This design was run with a modified .lib file in place of the original IHP SG13G2 PDK's. Gate delays, capacitances and power were changed (see the excerpt below), so these are not the results of the original IHP SG13G2. The PDK's .lef, .gds and wire RC files are unchanged.

**src/rtl/xor_mismatch_monitor.sv**
```systemverilog
// xor_mismatch_monitor
//
// Consumes the registered per-cycle mismatch bit (a^b) from the upstream XOR
// stage and keeps running statistics about it:
//   - the current run of consecutive mismatches (saturating),
//   - the total number of mismatches since reset/clear (saturating),
//   - the number of mismatches in the most recently completed window of
//     WINDOW valid samples,
//   - a sticky alarm raised when a mismatch run reaches RUN_THRESH.
//
// Ports:
//   clk            in   single clock, all state changes on the rising edge
//   areset         in   asynchronous active-high reset
//   in_valid       in   in_bit carries a sample this cycle
//   in_bit         in   mismatch bit (1 = a != b)
//   clear          in   synchronous clear of all statistics and the alarm
//   busy           out  FSM is not in IDLE
//   alarm          out  sticky run-threshold alarm (FSM in ALARM)
//   run_len        out  current consecutive-mismatch run, saturating
//   mismatch_total out  total mismatches since reset/clear, saturating
//   window_count   out  mismatches in the last completed window
//   window_done    out  one-cycle pulse when window_count updates
//
// Handshake: there is no back-pressure. A sample is consumed on every rising
// edge where in_valid=1 and clear=0; results of that sample are visible on
// the outputs in the following cycle. Priority: areset > clear > in_valid.
//
// All outputs are driven straight from flops. busy and alarm are registered
// from the next-state value so that they change in the same cycle as the
// state register itself.

module xor_mismatch_monitor #(
    parameter int CNT_W      = 8,
    parameter int RUN_THRESH = 4,
    parameter int WINDOW     = 16
) (
    input  logic             clk,
    input  logic             areset,
    input  logic             in_valid,
    input  logic             in_bit,
    input  logic             clear,
    output logic             busy,
    output logic             alarm,
    output logic [CNT_W-1:0] run_len,
    output logic [CNT_W-1:0] mismatch_total,
    output logic [CNT_W-1:0] window_count,
    output logic             window_done
);

    typedef enum logic [1:0] {
        IDLE    = 2'd0,
        MONITOR = 2'd1,
        ALARM   = 2'd2
    } state_t;

    localparam logic [CNT_W-1:0] CNT_MAX  = {CNT_W{1'b1}};
    localparam logic [CNT_W-1:0] THRESH_V = CNT_W'(RUN_THRESH);
    localparam logic [CNT_W-1:0] WIN_LAST = CNT_W'(WINDOW - 1);

    state_t           state, state_next;
    logic [CNT_W-1:0] run_q, run_next;
    logic [CNT_W-1:0] total_q, total_next;
    logic [CNT_W-1:0] pos_q, pos_next;
    logic [CNT_W-1:0] acc_q, acc_next;
    logic [CNT_W-1:0] wcount_q, wcount_next;
    logic             wdone_q, wdone_next;
    logic             busy_q, alarm_q;

    // State and statistics registers.
    always_ff @(posedge clk or posedge areset) begin
        if (areset) begin
            state    <= IDLE;
            run_q    <= '0;
            total_q  <= '0;
            pos_q    <= '0;
            acc_q    <= '0;
            wcount_q <= '0;
            wdone_q  <= 1'b0;
            busy_q   <= 1'b0;
            alarm_q  <= 1'b0;
        end else begin
            state    <= state_next;
            run_q    <= run_next;
            total_q  <= total_next;
            pos_q    <= pos_next;
            acc_q    <= acc_next;
            wcount_q <= wcount_next;
            wdone_q  <= wdone_next;
            busy_q   <= (state_next != IDLE);
            alarm_q  <= (state_next == ALARM);
        end
    end

    // Next-state and statistics update.
    always_comb begin
        state_next  = state;
        run_next    = run_q;
        total_next  = total_q;
        pos_next    = pos_q;
        acc_next    = acc_q;
        wcount_next = wcount_q;
        wdone_next  = 1'b0;

        if (clear) begin
            // A sample arriving together with clear is dropped.
            state_next  = IDLE;
            run_next    = '0;
            total_next  = '0;
            pos_next    = '0;
            acc_next    = '0;
            wcount_next = '0;
        end else if (in_valid) begin
            if (in_bit) begin
                run_next   = (run_q == CNT_MAX) ? run_q : run_q + 1'b1;
                total_next = (total_q == CNT_MAX) ? total_q : total_q + 1'b1;
            end else begin
                run_next = '0;
            end

            // Only valid samples move the window; idle cycles just stretch it.
            if (pos_q == WIN_LAST) begin
                wcount_next = acc_q + CNT_W'(in_bit);
                wdone_next  = 1'b1;
                pos_next    = '0;
                acc_next    = '0;
            end else begin
                pos_next = pos_q + 1'b1;
                acc_next = acc_q + CNT_W'(in_bit);
            end

            // The alarm compare uses the updated run. Once in ALARM the
            // state is sticky, so a run held at saturation cannot re-trigger.
            case (state)
                IDLE, MONITOR: state_next = (run_next == THRESH_V) ? ALARM : MONITOR;
                ALARM:         state_next = ALARM;
                default:       state_next = IDLE;
            endcase
        end
    end

    assign busy           = busy_q;
    assign alarm          = alarm_q;
    assign run_len        = run_q;
    assign mismatch_total = total_q;
    assign window_count   = wcount_q;
    assign window_done    = wdone_q;

endmodule

```
**config.mk**
```make
export PLATFORM = ihp-sg13g2
export DESIGN_NAME = xor_mismatch_monitor
export DESIGN_NICKNAME = d
export VERILOG_FILES = /design/src/rtl/xor_mismatch_monitor.sv
export SDC_FILE = /design/constraint.sdc
export NUM_CORES = 1
export LEC_CHECK = 0
export ABC_AREA = 1
export BUFFER_PORTS_ARGS = -buffer_cell sg13g2_buf_2
export CAP_MARGIN = 5
export CORE_MARGIN = 24
export CORE_UTILIZATION = 62
export DETAILED_ROUTE_END_ITERATION = 8
export LIB_FILES = /design/modified/sg13g2_stdcell_typ_1p20V_25C.lib
export PLACE_DENSITY = 0.94
export SYNTH_ARGS = -nofsm -noshare
export SYNTH_HDL_FRONTEND = slang
export SYNTH_SLANG_ARGS = --single-unit
```
**constraint.sdc**
```tcl
create_clock -name clk -period 2.15 [get_ports clk]
set_input_delay 0.215 -clock clk [delete_from_list [all_inputs] [get_ports clk]]
set_output_delay 0.215 -clock clk [all_outputs]
set_load 0.05 [all_outputs]
```
**ihp-sg13g2_excerpts/config.mk**
```make
# Excerpt of ihp-sg13g2/config.mk
# A value set with ?= is a default, which the design's own settings replace.
export DONT_USE_CELLS += \
sg13g2_lgcp_1 \
sg13g2_sighold \
sg13g2_slgcp_1 \
sg13g2_dfrbp_2
export IO_PLACER_V ?= Metal2
export IO_PLACER_H ?= Metal3
export MIN_ROUTING_LAYER    ?= Metal2
export MAX_ROUTING_LAYER    ?= Metal5
```
**ihp-sg13g2_excerpts/tech.lef**
```lef
# Excerpt of ihp-sg13g2/lef/sg13g2_tech.lef
LAYER Metal2
  TYPE ROUTING ;
  DIRECTION VERTICAL ;
  PITCH 0.48 ;
  WIDTH 0.20 ;
END Metal2
LAYER Metal3
  TYPE ROUTING ;
  DIRECTION HORIZONTAL ;
  PITCH 0.42 ;
  WIDTH 0.20 ;
END Metal3
LAYER Metal4
  TYPE ROUTING ;
  DIRECTION VERTICAL ;
  PITCH 0.48 ;
  WIDTH 0.20 ;
END Metal4
LAYER Metal5
  TYPE ROUTING ;
  DIRECTION HORIZONTAL ;
  PITCH 0.42 ;
  WIDTH 0.20 ;
END Metal5
# Excerpt of ihp-sg13g2/lef/sg13g2_stdcell.lef
SITE CoreSite
  CLASS CORE ;
  SIZE 0.48 BY 3.78 ;
END CoreSite
```
**ihp-sg13g2_excerpts/setRC.tcl**
```tcl
# Excerpt of ihp-sg13g2/setRC.tcl
# Resistance in kohm and capacitance in pF, per um of wire. Final timing uses extracted values instead.
set_layer_rc -layer Metal2 -resistance 2.53519E-03 -capacitance 1.69121E-04
set_layer_rc -layer Metal3 -resistance 1.54329E-03 -capacitance 1.82832E-04
set_layer_rc -layer Metal4 -resistance 6.31424E-04 -capacitance 1.66454E-04
set_layer_rc -layer Metal5 -resistance 6.84051E-04 -capacitance 8.57431E-05
set_wire_rc -signal -resistance 2.07259E-03 -capacitance 1.73072E-04
set_wire_rc -clock -resistance 2.48603E-03 -capacitance 1.44812E-04
```
**ihp-sg13g2_excerpts/modified/cells.lib**
```liberty
/* modified .lib: these are not the original PDK's values */
/* An excerpt, not the whole library; the values are the modified ones that the flow read. Cells:
   for some kinds of gate, the type with the most total area after synthesis of the first run. Some
   cells of the worst setup path after layout of the first run are included. Some of that path's
   arcs have their delay table, with only the index points near the path's slews and loads. The
   other tables are samples, cut to their first index points. Everything else is left out. */
/* /design/modified/sg13g2_stdcell_typ_1p20V_25C.lib (modified) */
library (sg13g2_stdcell_typ_1p20V_25C) {
  delay_model : table_lookup;
  capacitive_load_unit (1,pf);
  leakage_power_unit : "1pW";
  time_unit : "1ns";
  voltage_unit : "1V";
  input_threshold_pct_fall : 50;
  input_threshold_pct_rise : 50;
  nom_voltage : 1.2;
  output_threshold_pct_fall : 50;
  output_threshold_pct_rise : 50;
  slew_lower_threshold_pct_fall : 20;
  slew_lower_threshold_pct_rise : 20;
  slew_upper_threshold_pct_fall : 80;
  slew_upper_threshold_pct_rise : 80;
  power_lut_template (POWER_7x7ds1) {
    variable_1 : input_transition_time;
    variable_2 : total_output_net_capacitance;
  }
  lu_table_template (TIMING_DELAY_7x7ds1) {
    variable_1 : input_net_transition;
    variable_2 : total_output_net_capacitance;
  }
  power_lut_template (passive_POWER_7x1ds1) {
    variable_1 : input_transition_time;
  }
  cell (sg13g2_a21oi_1) {
    area : 9.072;
    cell_leakage_power : 103.029;
    pin (Y) {
      direction : "output";
      function : "!((A1*A2)+B1)";
      timing () {
        related_pin : "A1";
        timing_sense : negative_unate;
        timing_type : combinational;
        cell_rise (TIMING_DELAY_7x7ds1) {
          index_1 ("0.0186, 0.0966");
          index_2 ("0.001, 0.0234, 0.039");
          values ( \
            "0.0534776, 0.203721, 0.306359", \
            "0.0828185, 0.240725, 0.343846" \
          );
        }
      }
    }
    pin (A1) {
      direction : "input";
      capacitance : 0.00250155;
    }
    pin (A2) {
      direction : "input";
      capacitance : 0.00253108;
    }
    pin (B1) {
      direction : "input";
      capacitance : 0.00238898;
    }
  }
  cell (sg13g2_and2_1) {
    area : 9.072;
    cell_leakage_power : 269.716;
    pin (X) {
      direction : "output";
      function : "(A*B)";
      timing () {
        related_pin : "A";
        timing_sense : positive_unate;
        timing_type : combinational;
        cell_rise (TIMING_DELAY_7x7ds1) {
          index_1 ("0.0186, 0.0966, 0.174");
          index_2 ("0.001, 0.0234");
          values ( \
            "0.0457453, 0.0932066", \
            "0.0679562, 0.116089", \
            "0.0825316, 0.131235" \
          );
        }
      }
    }
    pin (A) {
      direction : "input";
      capacitance : 0.00254256;
    }
    pin (B) {
      direction : "input";
      capacitance : 0.00253612;
    }
  }
  cell (sg13g2_buf_1) {
    area : 7.2576;
    cell_leakage_power : 188.642;
    pin (X) {
      direction : "output";
      function : "A";
      timing () {
        related_pin : "A";
        timing_sense : positive_unate;
        timing_type : combinational;
        cell_rise (TIMING_DELAY_7x7ds1) {
          index_1 ("0.0186, 0.0966, 0.174");
          index_2 ("0.001, 0.0234, 0.039");
          values ( \
            "0.0362817, 0.08418, 0.11599", \
            "0.0605712, 0.108936, 0.140799", \
            "0.0757652, 0.124669, 0.15647" \
          );
        }
      }
    }
    pin (A) {
      direction : "input";
      capacitance : 0.00178808;
    }
  }
  cell (sg13g2_dfrbpq_1) {
    area : 48.9888;
    cell_leakage_power : 934.244;
    pin (Q) {
      direction : "output";
      function : "IQ";
      timing () {
        related_pin : "CLK";
        timing_sense : non_unate;
        timing_type : rising_edge;
        cell_rise (TIMING_DELAY_7x7ds1) {
          index_1 ("0.0186, 0.0966, 0.174");
          index_2 ("0.001, 0.0234");
          values ( \
            "0.10004, 0.141796", \
            "0.124085, 0.166209", \
            "0.140513, 0.18256" \
          );
        }
      }
    }
    pin (CLK) {
      direction : "input";
      capacitance : 0.00268659;
      internal_power () {
        rise_power (passive_POWER_7x1ds1) {
          index_1 ("0.0186, 0.0966, 0.174");
          values ( \
            "0.0164597, 0.0158841, 0.0159235" \
          );
        }
      }
    }
    pin (D) {
      direction : "input";
      capacitance : 0.00137703;
    }
    pin (RESET_B) {
      direction : "input";
      capacitance : 0.00493406;
    }
    ff (IQ,IQN) {
      clear : "RESET_B'";
      clocked_on : "CLK";
      next_state : "D";
    }
  }
  cell (sg13g2_inv_1) {
    area : 5.4432;
    cell_leakage_power : 95.1348;
    pin (Y) {
      direction : "output";
      function : "!(A)";
      timing () {
        related_pin : "A";
        timing_sense : negative_unate;
        timing_type : combinational;
        cell_fall (TIMING_DELAY_7x7ds1) {
          index_1 ("0.0966, 0.174, 0.3294");
          index_2 ("0.001, 0.0234");
          values ( \
            "0.0333347, 0.098994", \
            "0.0423417, 0.127592", \
            "0.0537332, 0.170386" \
          );
        }
      }
    }
    pin (A) {
      direction : "input";
      capacitance : 0.00249468;
    }
  }
  cell (sg13g2_inv_2) {
    area : 7.2576;
    pin (Y) {
      direction : "output";
      function : "!(A)";
      timing () {
        related_pin : "A";
        timing_sense : negative_unate;
        timing_type : combinational;
        cell_fall (TIMING_DELAY_7x7ds1) {
          index_1 ("0.0186, 0.0966, 0.174, 0.3294");
          index_2 ("0.001, 0.0468");
          values ( \
            "0.0145344, 0.0602002", \
            "0.0287432, 0.0984892", \
            "0.0360882, 0.127", \
            "0.0453036, 0.169576" \
          );
        }
      }
    }
    pin (A) {
      direction : "input";
      capacitance : 0.00493715;
    }
  }
  cell (sg13g2_mux2_1) {
    area : 18.144;
    cell_leakage_power : 305.46;
    pin (X) {
      direction : "output";
      function : "(!S*A0)+(S*A1)";
      timing () {
        related_pin : "A0";
        timing_sense : positive_unate;
        timing_type : combinational;
        cell_rise (TIMING_DELAY_7x7ds1) {
          index_1 ("0.0186, 0.0966");
          index_2 ("0.001, 0.0234");
          values ( \
            "0.0917597, 0.173782", \
            "0.133007, 0.215416" \
          );
        }
      }
    }
    pin (A0) {
      direction : "input";
      capacitance : 0.00239127;
    }
    pin (A1) {
      direction : "input";
      capacitance : 0.00248076;
    }
    pin (S) {
      direction : "input";
      capacitance : 0.00434327;
    }
  }
  cell (sg13g2_nand2_1) {
    area : 7.2576;
    cell_leakage_power : 118.619;
    pin (Y) {
      direction : "output";
      function : "!(A*B)";
    }
    pin (A) {
      direction : "input";
      capacitance : 0.00274163;
    }
    pin (B) {
      direction : "input";
      capacitance : 0.00282921;
    }
  }
  cell (sg13g2_nand2_2) {
    area : 10.8864;
    pin (Y) {
      direction : "output";
      function : "!(A*B)";
      timing () {
        related_pin : "B";
        timing_sense : negative_unate;
        timing_type : combinational;
        cell_fall (TIMING_DELAY_7x7ds1) {
          index_1 ("0.0186, 0.0966");
          index_2 ("0.001, 0.0468");
          values ( \
            "0.039577, 0.157158", \
            "0.0676795, 0.200781" \
          );
        }
      }
    }
    pin (A) {
      direction : "input";
      capacitance : 0.00531204;
    }
    pin (B) {
      direction : "input";
      capacitance : 0.00542747;
    }
  }
  cell (sg13g2_nor2_1) {
    area : 7.2576;
    cell_leakage_power : 80.4358;
    pin (Y) {
      direction : "output";
      function : "!(A+B)";
      timing () {
        related_pin : "B";
        timing_sense : negative_unate;
        timing_type : combinational;
        cell_fall (TIMING_DELAY_7x7ds1) {
          index_1 ("0.174, 0.3294, 0.6408");
          index_2 ("0.001, 0.0234");
          values ( \
            "0.0376351, 0.106368", \
            "0.0475197, 0.141836", \
            "0.0602534, 0.193742" \
          );
        }
      }
      internal_power () {
        related_pin : "B";
        rise_power (POWER_7x7ds1) {
          index_1 ("0.0186, 0.0966");
          index_2 ("0.001, 0.0234");
          values ( \
            "0.00240467, 0.00285444", \
            "0.00231487, 0.00258177" \
          );
        }
      }
    }
    pin (A) {
      direction : "input";
      capacitance : 0.00218929;
    }
    pin (B) {
      direction : "input";
      capacitance : 0.00210172;
    }
  }
  cell (sg13g2_nor4_2) {
    area : 21.7728;
    pin (Y) {
      direction : "output";
      function : "!(A+B+C+D)";
      timing () {
        related_pin : "D";
        timing_sense : negative_unate;
        timing_type : combinational;
        cell_rise (TIMING_DELAY_7x7ds1) {
          index_1 ("0.0186, 0.0966, 0.174");
          index_2 ("0.001, 0.0468");
          values ( \
            "0.0429635, 0.234541", \
            "0.0597107, 0.252216", \
            "0.0720429, 0.271057" \
          );
        }
      }
    }
    pin (A) {
      direction : "input";
      capacitance : 0.00414639;
    }
    pin (B) {
      direction : "input";
      capacitance : 0.00411636;
    }
    pin (C) {
      direction : "input";
      capacitance : 0.00408388;
    }
    pin (D) {
      direction : "input";
      capacitance : 0.00398446;
    }
  }
  cell (sg13g2_o21ai_1) {
    area : 9.072;
    cell_leakage_power : 195.026;
    pin (Y) {
      direction : "output";
      function : "!((A1+A2)*B1)";
      timing () {
        related_pin : "A2";
        timing_sense : negative_unate;
        timing_type : combinational;
        cell_rise (TIMING_DELAY_7x7ds1) {
          index_1 ("0.0186, 0.0966");
          index_2 ("0.001, 0.0234, 0.039");
          values ( \
            "0.0391841, 0.144964, 0.216903", \
            "0.0588913, 0.168835, 0.24101" \
          );
        }
      }
      internal_power () {
        related_pin : "B1";
        rise_power (POWER_7x7ds1) {
          index_1 ("0.0186, 0.0966");
          index_2 ("0.001, 0.0234");
          values ( \
            "0.00208863, 0.002722", \
            "0.00189948, 0.00243091" \
          );
        }
      }
    }
    pin (A1) {
      direction : "input";
      capacitance : 0.00242752;
    }
    pin (A2) {
      direction : "input";
      capacitance : 0.00240523;
    }
    pin (B1) {
      direction : "input";
      capacitance : 0.00231093;
    }
  }
  cell (sg13g2_xnor2_1) {
    area : 14.5152;
    cell_leakage_power : 307.732;
    pin (Y) {
      direction : "output";
      function : "!(A^B)";
      timing () {
        related_pin : "A";
        timing_sense : non_unate;
        timing_type : combinational;
        cell_rise (TIMING_DELAY_7x7ds1) {
          index_1 ("0.0186, 0.0966");
          index_2 ("0.001, 0.0234");
          values ( \
            "0.0663632, 0.227426", \
            "0.0999641, 0.266671" \
          );
        }
      }
    }
    pin (A) {
      direction : "input";
      capacitance : 0.00449743;
    }
    pin (B) {
      direction : "input";
      capacitance : 0.00407065;
    }
  }
}
```
The following results are with the modified .lib, not the original.
After elaboration in Yosys (flattened, before gate mapping)
Cells that the tools add are included.

word-level totals
  bits in registers = 45
  input bits = 5
  output and inout port bits = 27

operators by class
  multiplexer cells = 26
  eq/ne operators = 8
  reduce and logical (&&, ||, !) cells = 8
  $add $sub $neg = 4

operators with widths
  kind                                                                   count
  8-bit 2-to-1 mux                                                       19
  8-bit by 1-bit adder with 8-bit output, second input constant          3
  8-bit equality test, second input constant                             2
  8-bit by 1-bit adder with 8-bit output                                 1
  8-bit by 3-bit equality test with 1-bit output, second input constant  1
  8-bit by 4-bit equality test with 1-bit output, second input constant  1
  2-bit nonzero test                                                     4
  2-bit 2-to-1 mux                                                       3
  2-bit equality test, second input constant                             2
  2-bit one-hot mux with 2 select lines                                  1
  1-bit 2-to-1 mux                                                       3
  3-bit AND reduction                                                    1
  2-bit by 1-bit equality test with 1-bit output, second input constant  1
  2-bit zero test                                                        1
  2-bit inequality test, second input constant                           1
  2-bit AND reduction                                                    1
  2-bit OR reduction                                                     1

Depth between registers and ports, before layout
Gate-level depths: netlist of the first run.

  depth in word-level cells = 11
  gate-level depth with buffers = 14
  mapped depth without buffers = 14

Worst setup path after synthesis of the first run
No wires, ideal clock.

  kind = flip-flop to flip-flop
  start point = reg run_q[1], in the netlist run_len[1]
  end point = reg busy_q, in the netlist busy
  path slack = 1.303 ns
  path buffers = 0
  data arrival time = 0.770 ns
  required time = 2.073 ns
  cell stages (with the launch flop) = 11
  clock period less this slack = 0.847 ns
  cells stage by stage = dfrbpq_1 nand2_2 nor4_2 inv_2 nor4_2 nor2_1 nor2_2 nor3_2 nor3_2 nor2b_2 o21ai_1

on the way
  longest elaborated chain between the ends = 11

RTL lines
  what                                                                                  RTL line  RTL
  start: declaration                                                                    61        logic [CNT_W-1:0] run_q, run_next;
  start signal: assignment                                                              83        run_q <= run_next;
  8-bit by 1-bit adder with 8-bit output / 8-bit equality test (equally long branches)  114       run_next = (run_q == CNT_MAX) ? run_q : run_q + 1'b1;
  8-bit 2-to-1 mux *                                                                    114
  8-bit 2-to-1 mux *                                                                    113       if (in_bit) begin
  8-bit 2-to-1 mux *                                                                    112       end else if (in_valid) begin
  8-bit 2-to-1 mux *                                                                    104       if (clear) begin
  8-bit by 3-bit equality test with 1-bit output *                                      134       IDLE, MONITOR: state_next = (run_next == THRESH_V) ? ALARM : MONITOR;
  2-bit 2-to-1 mux *                                                                    134
  2-bit one-hot mux with 2 select lines *                                               133       case (state)
  2-bit 2-to-1 mux *                                                                    112
  2-bit 2-to-1 mux *                                                                    104
  2-bit nonzero test *                                                                  89        busy_q <= (state_next != IDLE);
  end signal: assignment                                                                89
  end: declaration                                                                      67        logic busy_q, alarm_q;

Every way passes the cells marked *; elsewhere a longest branch is shown, timed or not. The select of a mux whose other input is x is not followed.
A chain may end at the register's enable or synchronous reset.

Final worst setup path of the first run
  start point = reg run_q[1], in the netlist run_len[1]
  end point = reg state[1]

on the way
  longest elaborated chain between the ends = 10

RTL lines
  what                                                                                  RTL line  RTL
  8-bit by 1-bit adder with 8-bit output / 8-bit equality test (equally long branches)  114
  8-bit 2-to-1 mux *                                                                    114
  8-bit 2-to-1 mux *                                                                    113
  8-bit 2-to-1 mux *                                                                    112
  8-bit 2-to-1 mux *                                                                    104
  8-bit by 3-bit equality test with 1-bit output *                                      134
  2-bit 2-to-1 mux *                                                                    134
  2-bit one-hot mux with 2 select lines *                                               133
  2-bit 2-to-1 mux *                                                                    112
  2-bit 2-to-1 mux *                                                                    104
  net state_next[1]                                                                     60        state_t state, state_next;
  end signal: assignment                                                                82        state <= state_next;
  end: declaration                                                                      60

The timed path passes the listed nets; every way through them passes the cells marked *. The select of a mux whose other input is x is not followed.

The excerpt's cells in the synthesized netlist of the first run
cells by type
  library cell      count  total area (um2)
  dfrbpq_1          45     2204.5
  nor2_1            57     413.7
  o21ai_1           35     317.5
  inv_1             58     315.7
  mux2_1            5      90.7
  a21oi_1           7      63.5
  nand2_1           6      43.5
  nor4_2            2      43.5
  and2_1            4      36.3
  nand2_2           3      32.7
  buf_1             4      29.0
  inv_2             4      29.0
  xnor2_1           2      29.0
  other types (10)  55     604.0
  total             287    4252.8

Worst setup path after layout of the first run, arc by arc
Extracted parasitics: loads include the wires, and delays are computed at the effective capacitance, not at the whole load.

start of the path
  kind = flip-flop to flip-flop
  launch clock arrival = 0.1507 ns

arcs
  library cell  pins      transitions   wire delay to the input (ns)  input transition (ns)  fanout  load capacitance (pF)  arc delay (ns)
  dfrbpq_1      CLK to Q  rise to rise  0.0000                        0.0306                 4       0.0189                 0.1369
  nand2_2       B to Y    rise to fall  0.0003                        0.0539                 6       0.0222                 0.1100
  nor4_2        D to Y    fall to rise  0.0002                        0.0946                 3       0.0142                 0.1148
  inv_2         A to Y    rise to fall  0.0002                        0.1229                 3       0.0131                 0.0516
  nor4_2        D to Y    fall to rise  0.0001                        0.0356                 7       0.0251                 0.1474
  nor2_1        B to Y    rise to fall  0.0002                        0.1791                 1       0.0051                 0.0506
  nor2_2        B to Y    fall to rise  0.0000                        0.0347                 1       0.0059                 0.0351
  nor3_2        B to Y    rise to fall  0.0001                        0.0303                 3       0.0152                 0.0327
  o21ai_1       A2 to Y   fall to rise  0.0002                        0.0314                 2       0.0127                 0.0980
  inv_1         A to Y    rise to fall  0.0003                        0.1042                 1       0.0030                 0.0402

end of the path
  data arrival time = 0.9695 ns
  required time = 2.2318 ns
  path slack = 1.2623 ns

The following results are with the modified .lib, not the original.
==> out/summary.txt, run 1 <==
clock root cell = buf_4
Initial Util = 64.9%
Inst Count DP = 325
highest metal used = Metal5
# rows = 21
simple-gate share of the synthesized area = 25.0%
Worst path most repeated cell = nor4_2
Slew @ Worst Pin = 199 ps
hold_ws = 177 ps
# DRC = 0
critical path peak fanout = 7
Mapped Nets = 292
setup repair bufs after CTS = 0
CTS resizes = 0
slowest CP cell = nor4_2
Internal = 2.08 mW
family with the most delay on the worst path = simple AND/OR/NAND/NOR gates
n_taps = 0
crit end category = flip-flop
Hold Path End = pos_q[5]
DR iter-0 viols = 131
wire length on Metal2 = 3.96 mm
sequential power share = 75.2%
Leak Pwr = 246 nW
Metal4 WL post-DR = 323 um
XOR/XNOR Fraction of Synth Area = 0.683%
PD cells = 491 nW/um^2
pins over their fanout limit = 0
Setup Total Neg Slack = 0 ps
GP Congestion = 0.491
class of the worst hold path = in2reg
Tot GR Track Use = 6.09%
share of cells above drive strength 1 = 22.0%
num ports = 32
global-route wire length before repair = 11.9 mm
top post-synthesis cells by area = dfrbpq_1 (52%), nor2_1 (9.7%), o21ai_1 (7.5%), inv_1 (7.4%), nor3_1 (4.1%)
worst path arrival time = 970 ps
largest family of logic cells by synthesized area = simple AND/OR/NAND/NOR gates
worst vdd ir = 5.61 mV
Compound-Gate Fraction of Synth Area = 10.3%
Yosys top cell by area = dfrbpq_1
CTS HTree Levels = 3
Via-to-Cell Ratio = 5.88
Worst R2R Setup Slack = 1260 ps
sw frac = 11.2%
area grow syn2layout = 11.9%
via count = 1983
Hold Path Stages = 2
status = complete, no violations
Gate power share = 4.8%
most used flip-flop cell after synthesis = dfrbpq_1
largest net degree at the start of global routing = 9
Fmax achieved = 1130 MHz
net switching power = 0.261 mW
Pwr Total = 2.34 mW
period utilization = 41.3%
antenna violations before repair = 0
leading cell type in the layout, fill and taps excluded = inv_1
Max clock buf depth = 2
relative slew slack = 92.1%
FF-to-FF Start = run_len[1]
placed wire-length estimate = 5.82 mm
share of the synthesized area in the top cell type = 51.8%
CP cell instances = nand2_2 > nor4_2 > inv_2 > nor4_2 > nor2_1 > nor2_2 > nor3_2 > o21ai_1 > inv_1
final hold viol count = 0
R2R Path End = state[1]
GRT overflow = 0
diodes inserted = 0
Die H = 131 um
RSZ-0062 raised after global routing = no
vias in the first global route = 1956
mux contribution to synthesized area = 2.13%
die area = 17100 um^2
WS Path Type = reg2reg
Sink Count = 45
Crit path largest cell delay = 150 ps
core area = 6550 um^2
Final #Nets = 341
Finished Layout Cells = 337
post-synthesis cell count = 287
clock share of power = 20.0%
drt wl/cell = 21.7 um
startpoint class of the critical path = flip-flop
CTS hold repair buffers = 0
Detail Route Antenna Nets = 0
area of the mapped netlist = 4250 um^2
Skew-Pair Late Insertion Delay = 160 ps
post-synthesis sequential area ratio = 51.8%
1st-pass router iterations = 4
setup violation total in the final timing report = 0
Mapped Avg Cell Area = 14.8 um^2
Seq cells post-synth = 45
Die W = 131 um
worst clock skew = 4.52 ps
most frequent cells in the layout = inv_1 (58), nor2_1 (57), dfrbpq_1 (45), o21ai_1 (35), buf_2 (31)
Crit path required time = 2230 ps
Max Slew Vio Count = 0
routed length on Metal3 = 3.02 mm
crit path buf inv count = 2
clock-pin slew on the worst setup and hold paths = 30 ps
Synth cell types = 23
Port Buffers = 31
max-cap violation count = 0
WL final = 7.31 mm
synth warn = 1
CTS tree = done
Tmin final = 888 ps
TritonCTS buffer count = 9
Hold Crit Start = clear
R2R cell count = 9
## sequential cells by signal, summed over array words and instances (netlist names)
register and flops:
acc_q 8, alarm 1, busy 1, mismatch_total 8, pos_q 8, run_len 8
state 2, window_count 8, window_done 1
## cell usage after synthesis (3+ instances only)
cell / instances
mux2_1: 5
dfrbpq_1: 45
nand2_1: 6
nor2_1: 57
o21ai_1: 35
nand3_1: 4
and2_1: 4
buf_1: 4
inv_1: 58
nor3_2: 9
a22oi_1: 4
nand2_2: 3
inv_4: 5
a21oi_1: 7
nor2b_1: 4
nor2_2: 6
inv_2: 4
nor3_1: 19
## how the worst max path moves through the flow
stage	slack [ps]	depth (start not counted)	from	to
after global placement	1230	13	in_bit	acc_q[7]
after global routing	1170	10	run_len[0]	busy
final	1260	9	run_len[1]	state[1]
after detailed placement	1180	13	in_bit	acc_q[7]
after CTS	1280	10	run_len[1]	busy
after floorplan	1210	1	areset	acc_q[0]
## power by group through the flow
stage	clock network (mW)	logic (mW)	registers, mW
final	0.468	0.113	1.76
after global routing	0.510	0.124	1.76
after CTS	0.477	0.114	1.76
after detailed placement	0	0.113	1.77
after global placement	0	0.110	1.77
after floorplan	0	0.0558	1.79
## per-stage QoR
stage                     cell area, um^2  util [%]  setup slack (ps)
after floorplan                      4250         -              1210
after global placement               4580      70.0              1230
after detailed placement             4580      70.0              1180
after CTS                            4760      72.6              1280
after global routing                 4760      72.6              1170
final                                4760      72.6              1260
## area by class of cell
type	count	area (um^2)
Timing Repair Buffer	42	361
Inverter	67	399
Sequential cell	45	2200
Clock buffer	12	174
Fill cell	297	1790
Multi-Input combinational cell	171	1620
## layer usage
layer	global-route usage (%)	vias up
Metal3	8.91	56
Metal2	16.2	885
Metal4	0.159	2
Metal1	-	1040
Metal5	0	-
## cells by family (layout without fill, tap and decap cells)
| kind of cell | Yosys count | in the layout |
|---|---|---|
| simple gates | 117 | 117 |
| compound gates | 47 | 47 |
| flops | 45 | 45 |
| buf+inv | 71 | 121 |
| xor+xnor | 2 | 2 |
| mux | 5 | 5 |
## worst register-to-register path: stages (launching register included)
cell,delay (ps)
dfrbpq_1,140
nand2_2,110
nor4_2,120
inv_2,50
nor4_2,150
nor2_1,50
nor2_2,40
nor3_2,30
o21ai_1,100
inv_1,40
No activity file was read; power rests on OpenSTA's default activity.
==> run 2: changes to the inputs <==
--- a/config.mk
+++ b/config.mk
@@ -9,10 +9,10 @@
 export BUFFER_PORTS_ARGS = -buffer_cell sg13g2_buf_2
 export CAP_MARGIN = 5
 export CORE_MARGIN = 24
-export CORE_UTILIZATION = 62
+export CORE_UTILIZATION = 57
 export DETAILED_ROUTE_END_ITERATION = 8
 export LIB_FILES = /design/modified/sg13g2_stdcell_typ_1p20V_25C.lib
-export PLACE_DENSITY = 0.94
+export PLACE_DENSITY = 0.88
 export SYNTH_ARGS = -nofsm -noshare
 export SYNTH_HDL_FRONTEND = slang
 export SYNTH_SLANG_ARGS = --single-unit
==> constraint.sdc (replaced) <==
create_clock -name clk -period 0.9 [get_ports clk]
set_input_delay 0.09 -clock clk [delete_from_list [all_inputs] [get_ports clk]]
set_output_delay 0.09 -clock clk [all_outputs]
set_load 0.05 [all_outputs]
The following results are with the modified .lib, not the original.
==> run 2 against run 1 <==
  * Utilization is 3.1 points lower
  * Worst hold slack worse by 120 ps
  * Setup slack worse by 1200 ps
  * Power is 140% higher
  * Global-route usage is 0.18 points lower
  * Routed wire length is 7.4% higher
  * Clock power is 140% higher
==> out/summary.txt, run 2 (same netlist as run 1, synthesis figures left out) <==
Die H = 134 um
Max Slew Vio Count = 0
Skew-Pair Late Insertion Delay = 150 ps
CTS tree = done
critical path peak fanout = 5
worst clock skew = 4.92 ps
pins over their fanout limit = 0
largest net degree at the start of global routing = 9
Setup WS pre-CTS = 48.7 ps
vias in the first global route = 2048
crit end category = flip-flop
worst path arrival time = 950 ps
routed length on Metal3 = 3.31 mm
PD cells = 1120 nW/um^2
WS Path Type = reg2reg
wire length on Metal2 = 4.17 mm
Worst path most repeated cell = nor3_2
highest metal used = Metal4
relative slew slack = 92.6%
clock-pin slew on the worst setup and hold paths = 30 ps
Fmax achieved = 1150 MHz
core area = 7150 um^2
slowest CP cell = dfrbpq_1
max-cap violation count = 0
CTS HTree Levels = 3
Sink Count = 45
TritonCTS buffer count = 9
num ports = 32
GP Congestion = 0.483
clock root cell = buf_4
class of the worst hold path = in2reg
Detail Route Antenna Nets = 0
hold_ws = 55.4 ps
via count = 2058
fin util = 69.5%
final hold viol count = 0
die area = 18100 um^2
Crit path largest cell delay = 140 ps
area grow syn2layout = 16.8%
CTS hold repair buffers = 0
diodes inserted = 0
DR iter-0 viols = 101
Pwr Total = 5.59 mW
Port Buffers = 31
fin area = 4970 um^2
final setup margin = 27.3 ps
placed wire-length estimate = 5.85 mm
# DRC = 0
1st-pass router iterations = 4
Slew @ Worst Pin = 186 ps
global-route wire length before repair = 12.0 mm
Metal4 WL post-DR = 366 um
FILL cells = 349
Final #Nets = 361
startpoint class of the critical path = flip-flop
n_taps = 0
worst vdd ir = 15.5 mV
Die W = 134 um
Worst R2R Setup Slack = 30 ps
share of cells above drive strength 1 = 25.2%
Initial Util = 59.5%
Area after DPL = 4630 um^2
Via-to-Cell Ratio = 5.76
leading cell type in the layout, fill and taps excluded = inv_1
# rows = 22
period utilization = 97.0%
GRT overflow = 0
WL final = 7.84 mm
Tmin final = 873 ps
status = complete, no violations
setup violation total in the final timing report = 0
Max clock buf depth = 2
antenna violations before repair = 0
drt wl/cell = 22.0 um
Crit path required time = 980 ps
most frequent cells in the layout = inv_1 (56), nor2_1 (55), dfrbpq_1 (41), o21ai_1 (35), buf_2 (33)
Leak Pwr = 288 nW
Tot GR Track Use = 5.91%
CP cell instances = inv_4 > nor3_2 > nand2_2 > nor3_2 > nand2_2 > nor2b_2 > nor3_2 > nor2_2 > buf_1 > nor3_1 > nor2_1 > inv_1
-- run 2: timing repair --
| action | in CTS | in global routing |
|---|---|---|
| setup buffers | 0 | 15 |
| gates resized for setup | 0 | 14 |
| setup endpoints to repair | 0 | 20 |
-- run 2: power by group --
| group | internal (mW) | total [mW] | switching, mW |
|---|---|---|---|
| combinational | 0.113 | 0.288 | 0.176 |
| clock | 0.693 | 1.10 | 0.402 |
| sequential | 4.17 | 4.20 | 0.0337 |
| total | 4.98 | 5.59 | 0.611 |
-- run 2: critical path, delay by kind of cell (launching register included) --
family                 cells  cell delay, ps
buffers and inverters      3             120
AND/OR/NAND/NOR            9             540
flip-flops                 1             140
-- run 2: per-stage QoR --
| step | TNS (ps) | instances |
|---|---|---|
| global placement | 0 | 331 |
| global route | -195 | 357 |
| CTS | 0 | 343 |
| floorplan | 0 | 287 |
| finish | 0 | 357 |
| detailed placement | 0 | 331 |
-- run 2: worst paths after layout --
check | from | end | depth (start not counted)
setup / recovery | mismatch_total[1] | mismatch_total[2] | 12
hold / removal | clear | pos_q[3] | 2
setup reg to reg | mismatch_total[1] | mismatch_total[2] | 12
hold reg to reg | pos_q[2] | pos_q[2] | 2
min in group asynchronous | areset | window_count[6] | 2
max in group asynchronous | areset | mismatch_total[3] | 4
-- run 2: final cells by class --
type	count	area, um^2	area share (%)
clock buffers	12	174	3.51
multi-input cells	171	1670	33.6
repair buffers	62	510	10.3
flip-flops and latches	45	2210	44.5
inverters	67	403	8.11
-- run 2: routing by layer --
| metal | up-vias | GRT usage, % |
|---|---|---|
| Metal5 | - | 0 |
| Metal2 | 920 | 15.1 |
| Metal4 | 0 | 0.337 |
| Metal1 | 1075 | - |
| Metal3 | 63 | 8.92 |
